===== src/rtl/basic_gates.sv =====
// Bitwise two-operand logic cell: free-running AND/OR outputs plus a
// clocked, op-selectable result register with a one-cycle capture strobe.
module basic_gates #(
  parameter int WIDTH = 1
) (
  input  logic             clk,
  input  logic             rst,
  input  logic [WIDTH-1:0] a,
  input  logic [WIDTH-1:0] b,
  output logic [WIDTH-1:0] and_out,
  output logic [WIDTH-1:0] or_out,
  input  logic [2:0]       op,
  input  logic             en,
  output logic [WIDTH-1:0] y_q,
  output logic             valid_q
);

  typedef enum logic [2:0] {
    OP_AND  = 3'd0,
    OP_OR   = 3'd1,
    OP_XOR  = 3'd2,
    OP_NAND = 3'd3,
    OP_NOR  = 3'd4,
    OP_XNOR = 3'd5,
    OP_PASS = 3'd6,
    OP_NOT  = 3'd7
  } op_e;

  op_e             op_sel;
  logic [WIDTH-1:0] f;
  logic [WIDTH-1:0] y_d;
  logic             valid_d;

  assign op_sel  = op_e'(op);
  assign and_out = a & b;
  assign or_out  = a | b;

  always_comb begin
    // NOTE: every always_comb output gets a default first so no path can infer a latch.
    f = '0;
    unique case (op_sel)
      OP_AND:  f = a & b;
      OP_OR:   f = a | b;
      OP_XOR:  f = a ^ b;
      OP_NAND: f = ~(a & b);
      OP_NOR:  f = ~(a | b);
      OP_XNOR: f = ~(a ^ b);
      OP_PASS: f = a;
      OP_NOT:  f = ~a;
      default: f = '0;
    endcase
  end

  always_comb begin
    y_d     = y_q;
    valid_d = en;
    if (en) begin
      y_d = f;
    end
  end

  // NOTE: state flops use non-blocking assignment so all registers update together at the edge.
  always_ff @(posedge clk or posedge rst) begin
    if (rst) begin
      y_q     <= '0;
      valid_q <= 1'b0;
    end else begin
      y_q     <= y_d;
      valid_q <= valid_d;
    end
  end

endmodule


===== config.mk =====
export PLATFORM = asap7
export DESIGN_NAME = basic_gates
export DESIGN_NICKNAME = d
export VERILOG_FILES = /design/src/rtl/basic_gates.sv
export SDC_FILE = /design/constraint.sdc
export NUM_CORES = 1
export LEC_CHECK = 0
export BUFFER_PORTS_ARGS = -buffer_cell BUFx3_ASAP7_75t_R
export CORE_AREA = 1.2 1.2 5.3 5.5
export CORNER = TC
export CTS_CLUSTER_SIZE = 24
export DETAILED_ROUTE_END_ITERATION = 8
export DIE_AREA = 0 0 6.5 6.7
export PLACE_DENSITY = 0.4
export SYNTH_ARGS = -nofsm -noshare
export SYNTH_HDL_FRONTEND = slang
export SYNTH_SLANG_ARGS = --single-unit

===== constraint.sdc =====
# times in ps, capacitances in fF
create_clock -name clk -period 139 [get_ports clk]
set_input_delay 6.95 -clock clk [delete_from_list [all_inputs] [get_ports clk]]
set_output_delay 6.95 -clock clk [all_outputs]
set_load 3 [all_outputs]

After elaboration in Yosys (flattened, before gate mapping)

Cells that the tools add are included.

Bits of input ports: 8
Register bits after elaboration: 2

Mux-type cells: 1
Equality and inequality tests: 7
Bitwise gates (word level): 7
Reductions and logical operators: 1

Operators with widths:

| kind                 | number |
|---|---|
| $eq A3 B3 Y1 const B | 4 |
| $pmux W1 S8          | 1 |
| $eq A3 B2 Y1 const B | 2 |
| $not A1 Y1           | 4 |
| $eq A3 B1 Y1 const B | 1 |
| $logic_not A3 Y1     | 1 |
| $and A1 B1 Y1        | 1 |
| $or A1 B1 Y1         | 1 |
| $xor A1 B1 Y1        | 1 |

Logic depth before layout (Yosys ltp)

Depth after elaboration: 3
Gate-level depth with buffers: 4

Worst setup path after synthesis

No wires, ideal clock.

Path kind: flip-flop to flip-flop
Start point: register y_q (netlist name)
End point: register y_q
Stages on the path, launching flop included: 3
Arrival: 102.0 ps
Setup time: 18.8 ps
Data required time: 120.2 ps
Slack: 18.2 ps
Period minus slack after synthesis: 120.8 ps
Path buffers: 0
Path through: DFFASRHQNx1 -> INVx1 -> OA22x2

RTL lines:

| what                   | RTL line | source |
|---|---|---|
| end signal: assignment | 68       | `y_q <= y_d;` |
| end: declaration       | 14       | `output logic [WIDTH-1:0] y_q,` |

Worst setup path after layout

Start point: register y_q
End point: output port y_q

No word-level cell between the ends.

==> metrics.txt <==
Post-Synthesis Cells=23; Tot GR Track Use=0.0203; outcome=finished, final reports clean; share of layout cells above drive strength 1=0.558; Iteration-0 DRC Markers=3; # rows=15; fin. max-slew vios=0; Crit Path Class=flip-flop to output pin; # IOs=12; CP Data Required Time=132 ps; CTS root buf=BUFx2; endpoint class of the critical path=output pin; latest clock arrival within the worst-skew pair=32 ps; setup repair bufs after CTS=0; fin crit share=0.933; sequential area share after synthesis=0.299; final setup vio count=0; Fmax=7.71 GHz; H-tree levels=1; RePlAce Congestion=0.452; crit-path max FO=2; clock skew=0 ps; Post-DRT Antenna Nets=0; clock buffer depth=2; post-synthesis cell type with the largest combined area=DFFASRHQNx1; slowest cell on the critical path=DFFASRHQNx1; share of the synthesized area in the top cell type=0.299; crit-path cells=INVx1 -> BUFx3; FF+latch count, synth=2; clk sinks=2; Max-Cap Viols=0; CTS tree=built; total number of yosys warnings=1; GR Overflow Total=0; Port Buffers=11; Yosys cell types=13; post-DR wirelength/cell=0.822 µm; TritonCTS buffer count=3; Die ar.=43.6 µm²; first-pass GRT wire length=101 µm; Worst-Margin Slew=23.4 ps; Clock transition at path regs=7 ps; crit-path max cell delay=53 ps; DRT Pass-1 Iters=2; die height=6.70 µm; maximum vdd drop=3.30 mV; Post-synth ARST share=1.00; Startpoint Class=flip-flop; RSZ-0062 raised after global routing=false; worst path arrival time=123 ps; DRC viols=0; Mapped Area=2.54 µm²; core area=16.4 µm²; die width=6.50 µm; final worst slack=9.32 ps; WL final=60 µm; Max-slew headroom=0.927; PD cells=14,600 nW/µm²; Initial Util=0.155; dpl hpwl=56.8 µm; r2r startpoint=y_q; via/cell ratio=3.66; Final Hold Fails=0; pin count of the biggest net entering global routing=6; Vias=267; Hold Path Class=input pin to asynchronous set/reset pin; Final min period=130 ps; ranking of synthesized cells by area=DFFASRHQNx1 (30%), INVx1 (14%), OR2x4 (9.2%); vias in the first global route=296; post-route setup TNS=0 ps; DP Worst Slack=-2.74 ps; ys flop type=DFFASRHQNx1; Area Overhead vs Synth=97.7%; n_diodes=0; Static Leak=3.55 nW; CP Launch Point=y_q; final net count=53; syn avg cell area=0.110 µm²
[critical path, delay by kind of cell (launching register included)]
family	cells	cell delay, ps
buf+inv	2	37
flops	1	53
[kinds of logic (layout without fill, tap and decap cells)]
kind of cell,after synthesis,in the layout,synth area share
and+or+nand+nor,9,9,0.385
DFF,2,2,0.299
other,1,2,0.0172
buffers and inverters,8,27,0.138
AOI/OAI and AO/OA,3,3,0.161
[cell usage after synthesis, types with 2 or more instances]
master / instances
INVx1: 8
AND3x1: 2
OR2x4: 2
DFFASRHQNx1: 2
[path summary, 6_finish.rpt]
| path | endpoint | slack [ps] | depth (start not counted) |
|---|---|---|---|
| setup / recovery | y_q | 9 | 2 |
| setup reg to reg | y_q | 31 | 2 |
| min in group clk | y_q | 9 | 3 |
| max in group asynchronous | y_q | 117 | 4 |
| hold / removal | valid_q | 7 | 4 |
| hold reg to reg | y_q | 72 | 2 |
[layer usage]
| layer | vias to the layer above | wire length (µm) | global-route usage |
|---|---|---|---|
| M7 | - | 0 | 0 |
| M6 | 0 | 0 | 0 |
| M5 | 0 | 7 | 0.0237 |
| M4 | 13 | 2 | 0.00970 |
| M3 | 18 | 36 | 0.0480 |
| M2 | 124 | 13 | 0.0196 |
| M1 | 112 | - | - |
[report_power, final]
group	internal (mW)	leakage, nW	switching (mW)
Clock	0.0215	0.205	0.00855
Sequential	0.0160	0.365	0.000438
Combinational	0.0150	2.98	0.0117
Total	0.0525	3.55	0.0207
[placed cells by master, fill, tap and decap left out]
master / synthesis / final
BUFx2: 0 / 7
DFFASRHQNx1: 2 / 2
OR5x1: 1 / 1
OR2x4: 2 / 2
OA22x2: 1 / 1
AND3x1: 2 / 2
AND4x2: 1 / 1
AND2x4: 1 / 1
BUFx3: 0 / 12
AND4x1: 1 / 1
NAND2x1: 1 / 1
TIEHIx1: 1 / 2
OAI22x1: 1 / 1
INVx1: 8 / 8
AOI21x1: 1 / 1
[flip-flops by register name, indices dropped and copies added, names as in the netlist]
name,count
valid_q,1
y_q,1
[cell type report]
cell class	count	area [µm²]
clock buffers	3	0.219
fillers	84	11.4
inverters	8	0.350
multi-input cells	12	1.39
flip-flops and latches	2	0.758
well taps	30	0.875
tie cells	2	0.0875
repair buffers	16	1.34
[repair_timing]
item                      4_1_cts  5_1_grt
hold endpoints to repair        3        0
hold buffers                    4        0
resized for setup               0        0
[stage by stage]
step	std cells	total power [mW]	cell area (µm²)	hold slack, ps	utilization
floorplan	24	0.0294	2.58	-9.09	-
global placement	66	0.0416	4.51	6.73	0.275
detailed placement	66	0.0418	4.51	7.32	0.275
CTS	73	0.0740	5.02	6.30	0.306
global route	73	0.0775	5.02	7.09	0.306
finish	73	0.0732	5.02	6.72	0.306
(Power assumes the default switching activity.)
